`src/rtl/cf_fuser_mc_pkg.sv`:
```
// Shared types and helpers for the cf_fuser_mc complementary filter.
// The build option CF_SAT_EN is consumed by cf_fuser_mc_blend_alu.
package cf_fuser_mc_pkg;

  typedef enum logic [2:0] {
    S_IDLE  = 3'd0,
    S_INTEG = 3'd1,
    S_BLEND = 3'd2,
    S_WRITE = 3'd3,
    S_DONE  = 3'd4
  } state_t;

  // Growth of the integrated estimate e' and of the accel-minus-estimate difference.
  localparam int E_GROW = 1;
  localparam int D_GROW = 2;

  function automatic int ch_bits(input int n);
    return (n > 1) ? $clog2(n) : 1;
  endfunction

endpackage

```
`src/rtl/cf_fuser_mc_if.sv`:
```
// Frame-in / frame-out bus of cf_fuser_mc; channel 0 occupies the LSBs of every packed vector.
interface cf_fuser_mc_if #(
  parameter int NCH    = 3,
  parameter int DATA_W = 16,
  parameter int K_W    = 8
);
  // Handshake: a transfer happens on a rising edge where valid and ready are both high;
  // a valid side holds its payload stable until that edge and never waits on ready to assert valid.
  logic                    valid_in;
  logic                    ready_in;
  logic [NCH*DATA_W-1:0]   gyro_in;
  logic [NCH*DATA_W-1:0]   accel_in;
  logic [K_W-1:0]          k_in;
  logic                    valid_out;
  logic                    ready_out;
  logic [NCH*DATA_W-1:0]   angle_out;

  modport master (
    output valid_in, gyro_in, accel_in, k_in, ready_out,
    input  ready_in, valid_out, angle_out
  );

  modport slave (
    input  valid_in, gyro_in, accel_in, k_in, ready_out,
    output ready_in, valid_out, angle_out
  );
endinterface

```
`src/rtl/cf_fuser_mc_blend_alu.sv`:
```
// Combinational blend step: angle = e' + (((accel - e') * k) >>> K_W), reduced to DATA_W.
// Reduction saturates when CF_SAT_EN is defined, otherwise wraps.
module cf_fuser_mc_blend_alu
  import cf_fuser_mc_pkg::*;
#(
  parameter int DATA_W = 16,
  parameter int K_W    = 8
) (
  input  logic signed [DATA_W:0]   e_pr,
  input  logic signed [DATA_W-1:0] accel,
  input  logic        [K_W-1:0]    k,
  output logic signed [DATA_W-1:0] result
);
  localparam int DW = DATA_W + D_GROW;
  localparam int PW = DW + K_W + 1;

  logic signed [DW-1:0] diff;
  logic signed [PW-1:0] prod;
  logic signed [PW-1:0] shifted;
  logic signed [PW-1:0] sum;

  assign diff    = DW'(accel) - DW'(e_pr);
  // k is unsigned: a zero MSB keeps the multiply signed without flipping large weights negative.
  assign prod    = diff * $signed({1'b0, k});
  assign shifted = prod >>> K_W;
  assign sum     = PW'(e_pr) + shifted;

`ifdef CF_SAT_EN
  always_comb begin
    result = sum[DATA_W-1:0];
    if (sum[PW-1:DATA_W-1] != {(PW-DATA_W+1){sum[PW-1]}}) begin
      result = sum[PW-1] ? {1'b1, {(DATA_W-1){1'b0}}} : {1'b0, {(DATA_W-1){1'b1}}};
    end
  end
`else
  logic unused_sum_hi;
  assign unused_sum_hi = ^sum[PW-1:DATA_W];
  assign result        = sum[DATA_W-1:0];
`endif

endmodule

```
`src/rtl/cf_fuser_mc.sv`:
```
// Multi-channel complementary filter: one frame at a time, channels processed sequentially
// through a shared blend ALU. Optional saturation via CF_SAT_EN (see cf_fuser_mc_blend_alu).
module cf_fuser_mc
  import cf_fuser_mc_pkg::*;
#(
  parameter int NCH      = 3,
  parameter int DATA_W   = 16,
  parameter int K_W      = 8,
  parameter int DT_SHIFT = 6
) (
  input  logic            clk,
  input  logic            rst,
  cf_fuser_mc_if.slave    bus,
  output state_t          dbg_state
);
  localparam int CH_W = ch_bits(NCH);
  localparam logic [CH_W-1:0] LAST_CH = CH_W'(NCH - 1);

  state_t state, next_state;

  logic [CH_W-1:0]                 ch;
  logic signed [DATA_W-1:0]        gyro_lat  [NCH];
  logic signed [DATA_W-1:0]        accel_lat [NCH];
  logic signed [DATA_W-1:0]        est       [NCH];
  logic signed [DATA_W-1:0]        angle_r   [NCH];
  logic [K_W-1:0]                  k_lat;
  logic signed [DATA_W+E_GROW-1:0] e_r;
  logic signed [DATA_W+E_GROW-1:0] e_next;
  logic signed [DATA_W-1:0]        gyro_sh;
  logic signed [DATA_W-1:0]        alu_res;
  logic signed [DATA_W-1:0]        res_r;
  logic                            valid_r;
  logic                            seeded;
  logic                            last_ch;

  assign bus.ready_in  = (state == S_IDLE) && !rst;
  assign bus.valid_out = valid_r;
  assign dbg_state     = state;
  assign last_ch       = (ch == LAST_CH);

  for (genvar i = 0; i < NCH; i++) begin : g_pack
    assign bus.angle_out[i*DATA_W +: DATA_W] = angle_r[i];
  end

  assign gyro_sh = gyro_lat[ch] >>> DT_SHIFT;
  assign e_next  = {est[ch][DATA_W-1], est[ch]} + {gyro_sh[DATA_W-1], gyro_sh};

  cf_fuser_mc_blend_alu #(
    .DATA_W (DATA_W),
    .K_W    (K_W)
  ) u_alu (
    .e_pr   (e_r),
    .accel  (accel_lat[ch]),
    .k      (k_lat),
    .result (alu_res)
  );

  always_comb begin
    next_state = state;
    case (state)
      S_IDLE:  if (bus.valid_in) next_state = S_INTEG;
      S_INTEG: next_state = S_BLEND;
      S_BLEND: next_state = S_WRITE;
      S_WRITE: next_state = last_ch ? S_DONE : S_INTEG;
      S_DONE:  if (bus.ready_out) next_state = S_IDLE;
      default: next_state = S_IDLE;
    endcase
  end

  always_ff @(posedge clk) begin
    if (rst) begin
      state   <= S_IDLE;
      ch      <= '0;
      k_lat   <= '0;
      e_r     <= '0;
      res_r   <= '0;
      valid_r <= 1'b0;
      seeded  <= 1'b0;
      for (int i = 0; i < NCH; i++) begin
        gyro_lat[i]  <= '0;
        accel_lat[i] <= '0;
        est[i]       <= '0;
        angle_r[i]   <= '0;
      end
    end else begin
      state <= next_state;
      case (state)
        S_IDLE: begin
          if (bus.valid_in) begin
            ch    <= '0;
            k_lat <= bus.k_in;
            for (int i = 0; i < NCH; i++) begin
              gyro_lat[i]  <= bus.gyro_in[i*DATA_W +: DATA_W];
              accel_lat[i] <= bus.accel_in[i*DATA_W +: DATA_W];
            end
          end
        end
        S_INTEG: e_r <= e_next;
        // Until the first frame completes there is no estimate worth blending: take accel as-is.
        S_BLEND: res_r <= seeded ? alu_res : accel_lat[ch];
        S_WRITE: begin
          est[ch]     <= res_r;
          angle_r[ch] <= res_r;
          if (last_ch) valid_r <= 1'b1;
          else         ch      <= ch + 1'b1;
        end
        S_DONE: begin
          seeded <= 1'b1;
          if (bus.ready_out) valid_r <= 1'b0;
        end
        default: ;
      endcase
    end
  end

endmodule

```
`src/flat_wrapper.sv`:
```
// flat-port wrapper written by rule: the top's interface ports become plain ports
module cf_fuser_mc_flat import cf_fuser_mc_pkg::*;
#(
  parameter int NCH      = 3,
  parameter int DATA_W   = 16,
  parameter int K_W      = 8,
  parameter int DT_SHIFT = 6
)
  (clk, rst, dbg_state, bus_valid_in, bus_gyro_in, bus_accel_in, bus_k_in, bus_ready_out, bus_ready_in, bus_valid_out, bus_angle_out);
  cf_fuser_mc_if #(.NCH(NCH), .DATA_W(DATA_W), .K_W(K_W)) bus_i ();
  input  logic clk;
  input  logic rst;
  output state_t dbg_state;
  input wire logic [$bits(bus_i.valid_in)-1:0] bus_valid_in;
  input wire logic [$bits(bus_i.gyro_in)-1:0] bus_gyro_in;
  input wire logic [$bits(bus_i.accel_in)-1:0] bus_accel_in;
  input wire logic [$bits(bus_i.k_in)-1:0] bus_k_in;
  input wire logic [$bits(bus_i.ready_out)-1:0] bus_ready_out;
  output wire logic [$bits(bus_i.ready_in)-1:0] bus_ready_in;
  output wire logic [$bits(bus_i.valid_out)-1:0] bus_valid_out;
  output wire logic [$bits(bus_i.angle_out)-1:0] bus_angle_out;
  assign bus_i.valid_in = bus_valid_in;
  assign bus_i.gyro_in = bus_gyro_in;
  assign bus_i.accel_in = bus_accel_in;
  assign bus_i.k_in = bus_k_in;
  assign bus_i.ready_out = bus_ready_out;
  assign bus_ready_in = bus_i.ready_in;
  assign bus_valid_out = bus_i.valid_out;
  assign bus_angle_out = bus_i.angle_out;
  cf_fuser_mc #(.NCH(NCH), .DATA_W(DATA_W), .K_W(K_W), .DT_SHIFT(DT_SHIFT)) u_core (.clk(clk), .rst(rst), .bus(bus_i), .dbg_state(dbg_state));
endmodule
```
`config.mk`:
```
export PLATFORM = ihp-sg13g2
export DESIGN_NAME = cf_fuser_mc_flat
export DESIGN_NICKNAME = d
export VERILOG_FILES = /design/src/rtl/cf_fuser_mc_pkg.sv /design/src/rtl/cf_fuser_mc_if.sv /design/src/rtl/cf_fuser_mc_blend_alu.sv /design/src/rtl/cf_fuser_mc.sv /design/src/flat_wrapper.sv
export SDC_FILE = /design/constraint.sdc
export NUM_CORES = 1
export LEC_CHECK = 0
export BUFFER_PORTS_ARGS = -buffer_cell sg13g2_buf_2
export CAP_MARGIN = 40
export CELL_PAD_IN_SITES_DETAIL_PLACEMENT = 0
export CELL_PAD_IN_SITES_GLOBAL_PLACEMENT = 2
export CORE_UTILIZATION = 39
export DETAILED_ROUTE_END_ITERATION = 6
export HOLD_SLACK_MARGIN = 0.03
export PLACE_DENSITY = 0.83
export RECOVER_POWER = 100
export SLEW_MARGIN = 40
export SYNTH_ARGS = -nofsm -noshare
export SYNTH_HDL_FRONTEND = slang
export SYNTH_SLANG_ARGS = --single-unit
```
`constraint.sdc`:
```
create_clock -name clk -period 5.82 [get_ports clk]
set_clock_uncertainty 0.05 [all_clocks]
set_input_delay 0.291 -clock clk [delete_from_list [all_inputs] [get_ports clk]]
set_output_delay 0.291 -clock clk [all_outputs]
set_load 0.01 [all_outputs]
```
; Word level (Yosys, flattened, before mapping)
; Memories as Yosys holds them, arrays and structs flattened. A register that Yosys moved wholly into a read port is not among the register bits.
; Cells that the tools add are included.
; W data, S select, Z words.
[totals]
ff_bits = 48
mem_bits_rw = 192
in_bits = 108
output_inout_bits = 53
wordCells = 80
memories = 4
[op_classes]
n_addsub = 4
multipliers = 1
n_eq_ne = 9
mux = 38
n_bitwise = 6
reduce_logical = 11
[mem_list]
columns = memory, words, word_bits, read_ports, rd_ports_with_merged_regs, write_ports, line_no
row1 = u_core.accel_lat, 3, 16, 1, 1, 3, cf_fuser_mc.sv:23  ; logic signed [DATA_W-1:0] accel_lat [NCH];
row2 = u_core.angle_r, 3, 16, 3, 0, 3, cf_fuser_mc.sv:25  ; logic signed [DATA_W-1:0] angle_r [NCH];
row3 = u_core.est, 3, 16, 1, 1, 3, cf_fuser_mc.sv:24  ; logic signed [DATA_W-1:0] est [NCH];
row4 = u_core.gyro_lat, 3, 16, 1, 1, 3, cf_fuser_mc.sv:22  ; logic signed [DATA_W-1:0] gyro_lat [NCH];
[op_table]
columns = operator, n
row1 = $mux W16, 9
row2 = $reduce_or A16 Y1, 2
row3 = $mul A18 B9 Y24, 1
row4 = $mux W2, 10
row5 = $sub A16 B17 Y18, 1
row6 = $add A16 B10 Y17, 1
row7 = $add A16 B16 Y16, 1
row8 = $pmux W3 S5, 1
row9 = $mux W1, 13
row10 = $mux W3, 3
row11 = $eq A3 B2 Y1 const B, 2
row12 = $ne A2 B2 Y1 const B, 3
row13 = $or A1 B1 Y1, 6
row14 = $reduce_and A3 Y1, 2
row15 = $pmux W2 S2, 1
row16 = $reduce_and A2 Y1, 2
row17 = $reduce_bool A2 Y1, 2
row18 = $eq A3 B1 Y1 const B, 1
row19 = $eq A3 B3 Y1 const B, 1
row20 = $logic_not A3 Y1, 1
row21 = $add A2 B1 Y2 const B, 1
row22 = $eq A2 B2 Y1 const B, 1
row23 = $ne A2 B1 Y1 const B, 1
row24 = $pmux W1 S2, 1
row25 = other kinds (2), 2

; Longest topological paths before layout
; Gate-level depths: netlist of the first run.
[depth]
depth_word = 6
mapped_depth = 47
depth_no_buf = 30

; By module
; From an unflattened synthesis of the first run, not the netlist that was laid out.
[unflattened]
hier_cells = 2800
hier_area_um2 = 35358.3
[modules_own_cells]
columns = module, n_inst, cells_per_inst, area_each_um2, seq_area_each_um2
row1 = cf_fuser_mc_blend_alu, 1, 1827, 18408.6, 0.0
row2 = cf_fuser_mc, 1, 973, 16949.6, 9405.8

; Worst setup path after synthesis of the first run
; OpenSTA, ideal clock, no wires.
[synth_timing]
path_kind = flip-flop to flip-flop
startpoint = reg with a tool-made name
endpoint = reg u_core.res_r[15]
setup_ns = 0.138
t_arrival_ns = 5.095
t_required_ns = 5.632
setup_slack_ns = 0.537
path_stages_with_launch = 46
path_buffers = 15
synth_period_minus_slack_ns = 5.283
path_cell_list = dfrbpq_1 > buf_16 > mux2_2 > mux2_1 > buf_4 > xnor2_1 > buf_4 > a221oi_1 > buf_4 > a21oi_2 > a221oi_1 > buf_2 > buf_8 > and4_1 > or4_1 > buf_1 > a22oi_1 > buf_1 > [10 not listed] > o21ai_1 > buf_4 > a221oi_1 > or4_1 > o21ai_1 > mux2_1 > buf_2 > and2_1 > nand4_1 > nand3_1 > buf_2 > nand2_2 > a221oi_1 > buf_2 > mux2_1 > nor4_2 > xnor2_1 > a221oi_1
[synth_lines]
columns = element, line_no
row1 = "end signal, assigned", cf_fuser_mc.sv:100  ; S_BLEND: res_r <= seeded ? alu_res : accel_lat[ch];
row2 = "end, declared", cf_fuser_mc.sv:31  ; logic signed [DATA_W-1:0] res_r;

==> impl_results.md, run 1 <==
- Setup crit start kind: flip-flop
- NumNets Final: around 3900
- Via-per-instance ratio: 6.12
- Number of port buffers: 142
- CTS tree: done
- Total power: 6.29 mW
- Initial antenna violation count: 0
- Final setup viols: 1
- Seq/Total Area, Yosys: 0.251
- Average wire per standard cell: 25.6 um
- FF+latch count, synth: 192
- Switching pwr: 2.03 mW
- Period utilization: 1.01
- Combinational family with the most area after synthesis: simple AND/OR/NAND/NOR gates
- Post-synthesis simple-gate area fraction: 0.272
- Vias: ~23000
- DRT iter0 DRCs: about 1400
- Leakage: 3280 nW
- RSZ-0062 raised after global routing: true
- Root Driver: buf_16
- Remaining Overflow, GRT: 0
- Crit. End Element: flip-flop
- Yosys Warn Count: 3
- Vias in the first global route: 22200
- Largest net degree at the start of global routing: 17
- Critical Path Max Stage Delay: roughly 0.21 ns
- Final wirelength: a little under 100 mm
- Status: finished, violations left
- Post-Syn Area: 0.0374 mm2
- Crit Path Class: flip-flop to flip-flop
- Pwr dens: 138 mW/mm2
- Slew margin rel.: 0.799
- Fin worst setup slack: -0.0435 ns
- Die height: roughly 340 um
- Fmax achieved: roughly 0.17 GHz
- Detailed Place HPWL: 80.0 mm
- Sw Share: 0.323
- Number of core rows: 81
- Well Taps: 0
- Clk pwr share: 0.271
- Gr usage total: 0.103
- Commonest non-fill, non-tap cell in the layout: buf_1
- Placer Congestion: 0.528
- CP required: 5.92 ns
- Worst skew pair latency: ~0.31 ns
- Most frequent cells in the layout: buf_1 (706), nand2_1 (349), o21ai_1 (206), a21oi_1 (205), nor2_1 (193)
- Number of remaining DRC errors: 0
- Synthesis-to-finish area growth: 21.8%
- Critical path arrival: 5.96 ns
- Hold_ws: 0.115 ns
- Chip Width: between 300 and 400 um
- Metal2 Wirelength: 49.3 mm
- Final Non-Filler Cells: 3771
- Violated checks: max-fanout violations, negative setup slack
- Setup_tns: -0.0435 ns
- Cells after synthesis: 2964
- Antenna cells: 0
- Pint: 4.25 mW
- Dpl cells: about 3600
- Routed Antenna Nets: 0
- Io pins: roughly 160
- Post-synth cell types: 42
- Hold Fails Final Rpt: 0
- VDD IR-drop max: 0.00318 V
- CTS Buffer Depth: 3
- HP Class: primary input to flip-flop
- Top_reg_cell synth: dfrbpq_1
- Max cap viols: 0
- Metal4 WL: just under 5 mm
- Share of cells above drive strength 1: 0.102
- Post-synthesis xor/xnor area fraction: 0.0992
- First-pass GRT wire length: 147 mm
- Clock slew at reported path FFs: 0.02 ns
- Die ar.: roughly 0.12 mm2
- Crit Path Max Fanout: 7
- Final Critical Period: roughly 6 ns
- Core area: about 0.095 mm2
- Worst slew pin tran: between 0.5 and 0.6 ns
- TritonCTS Buffers: between 40 and 50
- Clock sink count: between 150 and 200
- Metal3 WL post-DR: 42.5 mm
- CTS HTree Levels: 5
- Comb power frac: 0.424
- Filler cell count: 5841
- Initial Util: 0.395
- Post-synthesis mux area share: 0.0536
- Syn Area/Cell: 12.6 um2
- DRT Pass-1 Iters: 5
- Sequential share of power: 0.305
- Critical Path Slowest Stage Cell: dfrbpq_2
- Max-slew violation count: 0
- Post-synthesis compound-gate area fraction: 0.205
- Pins over their fanout limit: 1
-- power by group through the flow --
stage	combinational, mW	sequential, mW	clock (mW)
6_report	2.67	1.92	1.70
5_1_grt	2.94	1.92	1.77
3_3_place_gp	2.41	1.93	0
4_1_cts	2.53	1.92	1.72
2_1_floorplan	1.77	1.90	0
3_5_place_dp	2.46	1.93	0
-- logic make-up (layout without fill, tap and decap cells) --
logic type	after synthesis	count (layout)
AOI/OAI and AO/OA	737	737
xor gates and xnor gates	256	256
buffers and inverters	535	1151
DFF	192	192
muxes	94	94
other	1	192
and+or+nand+nor	1149	1149
-- sequential cells by signal, summed over array words and instances, names as in the netlist, named ones only --
name	count
u_core.est	32
u_core.ch	2
u_core.bus.valid_out	1
u_core.angle_r	32
u_core.gyro_lat	30
u_core.res_r	16
u_core.dbg_state	3
u_core.seeded	1
u_core.accel_lat	48
u_core.k_lat	8
u_core.e_r	17
-- final cells by class --
| type | instances | area, um2 | area share |
|---|---|---|---|
| Clock buffer | 49 | 2220 | 0.0487 |
| Inverter | 157 | 865 | 0.0190 |
| Sequential cell | 192 | 9410 | 0.206 |
| Timing Repair Buffer | 945 | 7890 | 0.173 |
| Multi-Input combinational cell | 2236 | 23800 | 0.522 |
| Tie cell | 192 | 1390 | 0.0306 |
-- synthesized netlist by cell type, types with 46 or more instances --
master	n	area share
xnor2_1	188	0.073
o21ai_1	206	0.050
nand3_1	114	0.028
a22oi_1	161	0.047
nor3_1	87	0.021
and2_1	66	0.016
buf_2	71	0.017
dfrbpq_1	192	0.25
nand4_1	58	0.017
nand2b_1	46	0.011
inv_1	151	0.022
mux2_1	77	0.037
nand2_1	355	0.069
a221oi_1	66	0.026
a21o_1	70	0.024
xor2_1	68	0.026
nor2_1	200	0.039
a21oi_1	218	0.053
buf_1	251	0.049
-- per-stage QoR --
step	worst slack [ns]	instance area, um2	utilization
6_report	-0.0435	45600	0.481
5_1_grt	-0.524	45600	0.481
3_3_place_gp	-0.0685	42000	0.443
2_1_floorplan	0.537	38800	-
4_1_cts	0.00145	44700	0.472
3_5_place_dp	-0.230	42000	0.443
-- final timing paths --
path | startpoint | end | slack [ns] | cells after the start
setup / recovery | flip-flop | u_core.res_r[15] | -0.04 | 42
hold / removal | bus_gyro_in[11] | u_core.gyro_lat[0][11] | 0.12 | 3
setup reg to reg | flip-flop | u_core.res_r[15] | -0.04 | 42
hold reg to reg | u_core.gyro_lat[1][13] | u_core.gyro_lat[1][13] | 0.26 | 2
-- repair_timing --
action,CTS,global route
setup endpoints to repair,2,6
hold endpoints to repair,5,4
setup buffers,38,62
pin swaps,49,79
hold buffers,5,4
gates resized for setup,31,73
-- worst max-delay path, delay by kind of cell, from the launching register on --
| kind | cells | cell delay, ns |
|---|---|---|
| buffers and inverters | 12 | 1.31 |
| AND/OR/NAND/NOR | 12 | 1.61 |
| multiplexers | 3 | 0.55 |
| XOR/XNOR | 3 | 0.51 |
| AO/OA/AOI/OAI | 12 | 1.48 |
| flip-flops | 1 | 0.21 |
-- metal layers --
metal / vias to the layer above / track usage / part of all wire
Metal4: 8 / 0.00354 / 0.050
Metal3: 740 / 0.165 / 0.44
Metal2: 10600 / 0.252 / 0.51
Metal1: 11800 / - / -
Metal5: - / 0 / 0.00026
Note: power is estimated with default switching activity, not from simulation.
==> run 2: changes to the inputs <==
--- a/config.mk
+++ b/config.mk
@@ -9,12 +9,15 @@
 export CAP_MARGIN = 40
 export CELL_PAD_IN_SITES_DETAIL_PLACEMENT = 0
 export CELL_PAD_IN_SITES_GLOBAL_PLACEMENT = 2
+export CORE_MARGIN = 30
 export CORE_UTILIZATION = 39
 export DETAILED_ROUTE_END_ITERATION = 6
 export HOLD_SLACK_MARGIN = 0.03
-export PLACE_DENSITY = 0.83
+export MAX_ROUTING_LAYER = Metal4
+export PLACE_DENSITY = 0.84
 export RECOVER_POWER = 100
 export SLEW_MARGIN = 40
 export SYNTH_ARGS = -nofsm -noshare
 export SYNTH_HDL_FRONTEND = slang
+export SYNTH_HIERARCHICAL = 1
 export SYNTH_SLANG_ARGS = --single-unit
==> run 2 against run 1 <==
Compared with the run above: the flow still finishes with violations (max-fanout violations, negative setup slack); first-iteration DRC count down 11%; global-route usage up 2.1 points; utilization up 2.7 points; clock power about the same; critical endpoint is now u_core/res_r[15].
==> impl_results.md, run 2 <==
- Antenna cells: 0 (unchanged)
- Dpl cells: 3665 (+1.4%)
- NumNets Final: 3954 (+1.9%)
- Vias in the first global route: 22100 (-0.50%)
- HP Class: primary input to flip-flop
- Synth top area share: 0.266 (+0.0148)
- Final setup viols: 4 (+3)
- Hold Fails Final Rpt: 0 (unchanged)
- # hold bufs at CTS: 0 (-5)
- Hold_ws: 0.121 ns (+0.00592 ns)
- CTS HTree Levels: 5 (unchanged)
- Commonest non-fill, non-tap cell in the layout: buf_1
- Largest net degree at the start of global routing: 17 (unchanged)
- Routed Antenna Nets: 0 (unchanged)
- Vias: 22400 (-3.0%)
- Syn Area/Cell: 12.6 um2 (about the same)
- Die height: 361 um (+4.7%)
- Io pins: 161 (unchanged)
- Commonest cells post-synth: nand2_1 (283), o21ai_1 (235), nor2_1 (223)
- Detailed Place HPWL: 77.5 mm (-3.1%)
- Chip Width: 361 um (+4.7%)
- Initial Util: 0.394 (-0.000919)
- DRT Pass-1 Iters: 4 (-1)
- Post-synth cell types: 44 (+4.8%)
- Worst skew pair latency: 0.30 ns (about the same)
- Final Non-Filler Cells: 3845 (+2.0%)
- Seq/Total Area, Yosys: 0.266 (+0.0148)
- Number of port buffers: 142 (unchanged)
- Top_reg_cell synth: dfrbpq_1
- Synthesis-to-finish area growth: 29.0%
- Remaining Overflow, GRT: 0 (unchanged)
- CTS Buffer Depth: 3 (unchanged)
- Cells after synthesis: 2800 (-5.5%)
- Filler cell count: 5472 (-6.3%)
- Leakage: 2970 nW (-9.7%)
- Status: finished, violations left
- Largest area contributor in the netlist: dfrbpq_1
- Fin area: 0.0456 mm2 (about the same)
- CP required: 5.94 ns (+0.02 ns)
- Core area: 0.0897 mm2 (-5.3%)
- FF+latch count, synth: 192 (unchanged)
- Post-layout util: 0.508 (+0.0275)
- Max-slew violation count: 0 (unchanged)
- Clock slew at reported path FFs: 0.02 ns (about the same)
- Crit. End Element: flip-flop
- Slew margin rel.: 0.801 (+0.00135)
- Via-per-instance ratio: 5.82 (-4.9%)
- Placer Congestion: 0.660 (+25%)
- Initial antenna violation count: 0 (unchanged)
- DP Worst Slack: -0.752 ns (-0.522 ns)
- Die ar.: 0.130 mm2 (+9.7%)
- Fmax achieved: 0.159 GHz (-6.7%)
- Regs by FF count: u_core/accel_lat x48, u_core/angle_r x48, u_core/gyro_lat x30
- Most common cell in the netlist: nand2_1
- Pins over their fanout limit: 1 (unchanged)
- Dpl cell area: 0.0418 mm2 (-0.53%)
- Cell class contributing the biggest share of worst-path delay: simple AND/OR/NAND/NOR gates
- Crit Path Class: flip-flop to flip-flop
- Worst path most repeated cell: o21ai_1
- Crit Path Max Fanout: 7 (unchanged)
- Metal4 WL: 4.23 mm (-13%)
- Number of core rows: 79 (-2.5%)
- Final wirelength: 93.2 mm (-3.6%)
- Max cap viols: 0 (unchanged)
- Average wire per standard cell: 24.2 um (-5.4%)
- Clock sink count: 192 (unchanged)
- Gr usage total: 0.124 (+0.0206)
- Metal2 Wirelength: 49.3 mm (about the same)
- Total power: 5.48 mW (-13%)
- Period utilization: 1.08 (+0.0720)
- Setup crit start kind: flip-flop
- Yosys Warn Count: 7 (+4)
- Fin worst setup slack: -0.462 ns (-0.419 ns)
- Well Taps: 0 (unchanged)
- Post-Syn Area: 0.0354 mm2 (-5.6%)
- Share of cells above drive strength 1: 0.107 (+0.00427)
- Critical Path Slowest Stage Cell: or3_2
- Synth top area cells: dfrbpq_1 (27%), xnor2_1 (7.7%), o21ai_1 (6.0%)
- Critical Path Max Stage Delay: 0.25 ns (+0.04 ns)
- Worst slew pin tran: 0.500 ns (-0.00339 ns)
- First-pass GRT wire length: 143 mm (-2.7%)
- DRT iter0 DRCs: 1254 (-11%)
- Metal3 WL post-DR: 39.7 mm (-6.6%)
- Pwr dens: 120 mW/mm2 (-13%)
- Critical path arrival: 6.40 ns (+0.44 ns)
- CP bufs+invs: 10 (-2)
- Root Driver: buf_16
- TritonCTS Buffers: 49 (unchanged)
- Final Critical Period: 6.28 ns (+0.419 ns)
- Violated checks: max-fanout violations, negative setup slack
- Most frequent cells in the layout: buf_1 (892), nand2_1 (276), o21ai_1 (235), nor2_1 (209), tiehi (192)
- RSZ-0062 raised after global routing: true
- VDD IR-drop max: 0.00465 V (+46%)
- Setup_tns: -1.28 ns (-1.24 ns)
- CTS tree: done
- Number of remaining DRC errors: 0 (unchanged)
## run 2: changes by cell type in the layout (fill, tap and decap cells not counted), moves of 13 or more
cell / previous run / this run
nand2b_1: 46 / 84
a221oi_1: 66 / 40
nor3_1: 83 / 57
nand2_1: 349 / 276
or3_1: 25 / 12
mux2_1: 75 / 52
o21ai_1: 206 / 235
nor2_1: 193 / 209
buf_1: 706 / 892
a21oi_1: 205 / 132
inv_1: 151 / 174
nand3_1: 114 / 93
nor2b_1: 35 / 75
## run 2: worst reg2reg max path: cells and delay by family, from the launching register on
family          cells  stage delay (ns)
mux                 1             0.14
simple gates       18             2.18
xor+xnor            4             0.55
buf+inv            10             0.96
compound gates     17             2.04
flops               1             0.24
## run 2: final timing paths
kind / from / end / slack [ns] / depth (start not counted)
worst min-delay path: bus_accel_in[39] / u_core/accel_lat[2][7] / 0.12 / 3
worst max register to register: flip-flop / u_core/res_r[15] / -0.46 / 50
worst max-delay path: flip-flop / u_core/res_r[15] / -0.46 / 50
worst min register to register: u_core/gyro_lat[2][12] / u_core/gyro_lat[2][12] / 0.26 / 2
## run 2: per-layer routing
| metal | GRT usage | share of wire | up-vias |
|---|---|---|---|
| Metal1 | - | - | 11600 |
| Metal2 | 0.225 | 0.53 | 10100 |
| Metal3 | 0.139 | 0.43 | 679 |
| Metal4 | 0.00358 | 0.045 | 0 |
| Metal5 | - | 0 | - |
## run 2: logic make-up (layout without fill, tap and decap cells)
| group | Yosys count | in the layout | share of synthesized area |
|---|---|---|---|
| simple gates | 1132 | 1132 | 0.284 |
| compound gates | 670 | 670 | 0.195 |
| buf+inv | 485 | 1339 | 0.108 |
| xor+xnor | 249 | 249 | 0.102 |
| flops | 192 | 192 | 0.266 |
| mux | 71 | 71 | 0.0455 |
| other cells | 1 | 192 | 0.000205 |
## run 2: what timing repair did
item / 4_1_cts / 5_1_grt
resized for setup: 91 / 36
pin swaps: 137 / 75
gates cloned: 0 / 0
setup buffers: 90 / 47
setup endpoints to repair: 7 / 7
endpoints found under the hold margin: 0 / 0
## run 2: where the power goes
group | total, mW | internal [mW] | switching (mW)
Sequential | 1.88 | 1.86 | 0.0271
Combinational | 1.90 | 0.851 | 1.05
Clock | 1.70 | 1.22 | 0.473
Total | 5.48 | 3.93 | 1.55
## run 2: final cells by class
class / instances / area [um2] / share of cell area
timing repair buffer: 1112 / 9020 / 0.198
tie: 192 / 1390 / 0.0305
multi-input combinational: 2122 / 22600 / 0.495
inverter: 177 / 969 / 0.0212
clock buffer: 50 / 2230 / 0.0489
sequential: 192 / 9410 / 0.206
==> run 3: changes to the inputs <==
--- a/config.mk
+++ b/config.mk
@@ -10,11 +10,11 @@
 export CELL_PAD_IN_SITES_DETAIL_PLACEMENT = 0
 export CELL_PAD_IN_SITES_GLOBAL_PLACEMENT = 2
 export CORE_MARGIN = 30
-export CORE_UTILIZATION = 39
+export CORE_UTILIZATION = 35
 export DETAILED_ROUTE_END_ITERATION = 6
 export HOLD_SLACK_MARGIN = 0.03
 export MAX_ROUTING_LAYER = Metal4
-export PLACE_DENSITY = 0.84
+export PLACE_DENSITY = 0.79
 export RECOVER_POWER = 100
 export SLEW_MARGIN = 40
 export SYNTH_ARGS = -nofsm -noshare
==> constraint.sdc (replaced) <==
create_clock -name clk -period 5.69 [get_ports clk]
set_clock_uncertainty 0.05 [all_clocks]
set_input_delay 0.2845 -clock clk [delete_from_list [all_inputs] [get_ports clk]]
set_output_delay 0.2845 -clock clk [all_outputs]
set_load 0.01 [all_outputs]
==> run 3 against run 2 <==
Compared with the run above: critical path depth rose by 7; the run still ends with max-fanout violations, negative setup slack unresolved; final cell count down 1.2%; register-to-register slack got worse by 0.03 ns.
==> impl_results.md, run 3 (same netlist as run 2, synthesis figures left out) <==
- Critical Path Max Stage Delay: 0.28 ns (+0.03 ns)
- Setup crit start kind: flip-flop
- Worst path most repeated cell: buf_1
- Worst skew pair latency: 0.29 ns (about the same)
- Pins over their fanout limit: 1 (unchanged)
- Hold Fails Final Rpt: 0 (unchanged)
- HP Class: primary input to flip-flop
- Max-slew violation count: 0 (unchanged)
- NumNets Final: 3909 (-1.1%)
- Number of core rows: 84 (+6.3%)
- Violated checks: max-fanout violations, negative setup slack
- Core area: 0.101 mm2 (+12%)
- Crit Path Class: flip-flop to flip-flop
- Pwr dens: 124 mW/mm2 (+2.9%)
- Leakage: 3660 nW (+23%)
- Post-layout util: 0.447 (-0.0618)
- Hold EP: u_core/bus.valid_out
- Reg-to-Reg End: u_core/res_r[15]
- Most frequent cells in the layout: buf_1 (840), nand2_1 (281), o21ai_1 (235), nor2_1 (217), tiehi (192)
- CP required: 5.81 ns (-0.13 ns)
- Detailed Place HPWL: 80.0 mm (+3.2%)
- Via-per-instance ratio: 5.79 (-0.56%)
- Critical path arrival: 6.30 ns (-0.10 ns)
- CTS tree: done
- Critical Path Slowest Stage Cell: or3_2
- Max cap viols: 0 (unchanged)
- Antenna cells: 0 (unchanged)
- Setup slack, reg-to-reg: -0.49 ns (-0.03 ns)
- Initial antenna violation count: 0 (unchanged)
- Root Driver: buf_16
- Final wirelength: 94.3 mm (+1.2%)
- Synthesis-to-finish area growth: 27.2%
- Placer Congestion: 0.635 (-3.8%)
- Gr usage total: 0.116 (-0.00734)
- Routed Antenna Nets: 0 (unchanged)
- RSZ-0062 raised after global routing: true
- Die height: 378 um (+4.6%)
- Dpl cells: 3660 (-0.14%)
- HP Start: bus_ready_out
- Final setup viols: 5 (+1)
- CTS Buffer Depth: 3 (unchanged)
- Largest net degree at the start of global routing: 17 (unchanged)
- DP Worst Slack: -0.671 ns (+0.0816 ns)
- Setup_tns: -1.49 ns (-0.208 ns)
- Average wire per standard cell: 24.8 um (+2.4%)
- TritonCTS Buffers: 49 (unchanged)
- Final Non-Filler Cells: 3800 (-1.2%)
- Cell depth of the worst hold path: 2 (-1)
- Number of port buffers: 142 (unchanged)
- Worst slew pin tran: 0.619 ns (+0.119 ns)
- Commonest non-fill, non-tap cell in the layout: buf_1
- Remaining Overflow, GRT: 0 (unchanged)
- VDD IR-drop max: 0.00495 V (+6.6%)
- Final Critical Period: 6.18 ns (-0.0996 ns)
- Die ar.: 0.143 mm2 (+9.5%)
- Vias in the first global route: 21900 (-0.88%)
- Vias: 22000 (-1.7%)
- Number of remaining DRC errors: 0 (unchanged)
- # hold bufs at CTS: 0 (unchanged)
- Fin worst setup slack: -0.493 ns (-0.0304 ns)
- Status: finished, violations left
- Share of cells above drive strength 1: 0.0995 (-0.00716)
- Clock slew at reported path FFs: 0.02 ns (about the same)
- Slew margin rel.: 0.753 (-0.0473)
- Chip Width: 378 um (+4.6%)
- R2R depth: 57 (+14%)
- First-pass GRT wire length: 145 mm (+1.3%)
- DRT iter0 DRCs: 1238 (-1.3%)
- CTS HTree Levels: 5 (unchanged)
- Regs by FF count: u_core/accel_lat x48, u_core/angle_r x48, u_core/gyro_lat x30
- Crit Path Max Fanout: 8 (+1)
- Clock sink count: 192 (unchanged)
- Io pins: 161 (unchanged)
- DRT Pass-1 Iters: 5 (+1)
- Well Taps: 0 (unchanged)
- Period utilization: 1.09 (+0.00715)
- Crit. End Element: flip-flop
- Initial Util: 0.351 (-0.0431)
- Fmax achieved: 0.162 GHz (+1.6%)
- Hold_ws: 0.114 ns (-0.00759 ns)
-- run 3: cell types whose count changed in the layout (fill, tap and decap cells not counted), sizes merged --
cell	delta
buf	-45
-- run 3: per-stage QoR --
stage	area [um2]	total power, mW
final	45000	5.56
after global routing	45000	5.83
after CTS	44800	5.54
after detailed placement	41800	3.74
after global placement	41800	3.69
after floorplan	36900	3.10
-- run 3: layout make-up --
class	instances	area, um2
fillers	6515	55700
multi-input cells	2122	22400
flip-flops and latches	192	9410
repair buffers	1067	8580
clock buffers	50	2230
tie cells	192	1390
inverters	177	969
-- run 3: report_power, final --
group | switching, mW | total, mW | internal [mW]
combinational | 1.05 | 1.89 | 0.838
clock | 0.491 | 1.74 | 1.25
sequential | 0.0274 | 1.93 | 1.90
total | 1.57 | 5.56 | 3.99
-- run 3: per-layer routing --
layer   routed length, um  share of wire  global-route usage
Metal5                  0              0                   -
Metal4               3880          0.041             0.00309
Metal3              39500           0.42               0.129
Metal2              51000           0.54               0.214
-- run 3: worst max-delay path: cells and delay by family, from the launching register on --
kind | cells | cell delay (ns)
compound gates | 15 | 1.67
mux | 1 | 0.14
flops | 1 | 0.22
xor+xnor | 1 | 0.11
simple gates | 18 | 2.00
buf+inv | 22 | 1.82
-- run 3: worst max-delay path by stage --
stage	from	to	slack, ns	cells after the start
after global routing	flip-flop	u_core/res_r[15]	-0.97	49
final	flip-flop	u_core/res_r[15]	-0.49	57
after floorplan	flip-flop	u_core/res_r[15]	-0.06	51
after detailed placement	flip-flop	u_core/res_r[15]	-0.67	47
after global placement	flip-flop	u_core/res_r[15]	-0.57	46
after CTS	flip-flop	u_core/res_r[15]	-0.38	49
-- run 3: timing repair --
item | 4_1_cts | 5_1_grt
gates resized for setup | 50 | 18
setup buffers | 68 | 24
pin swaps | 93 | 41
endpoints found under the setup margin | 7 | 8
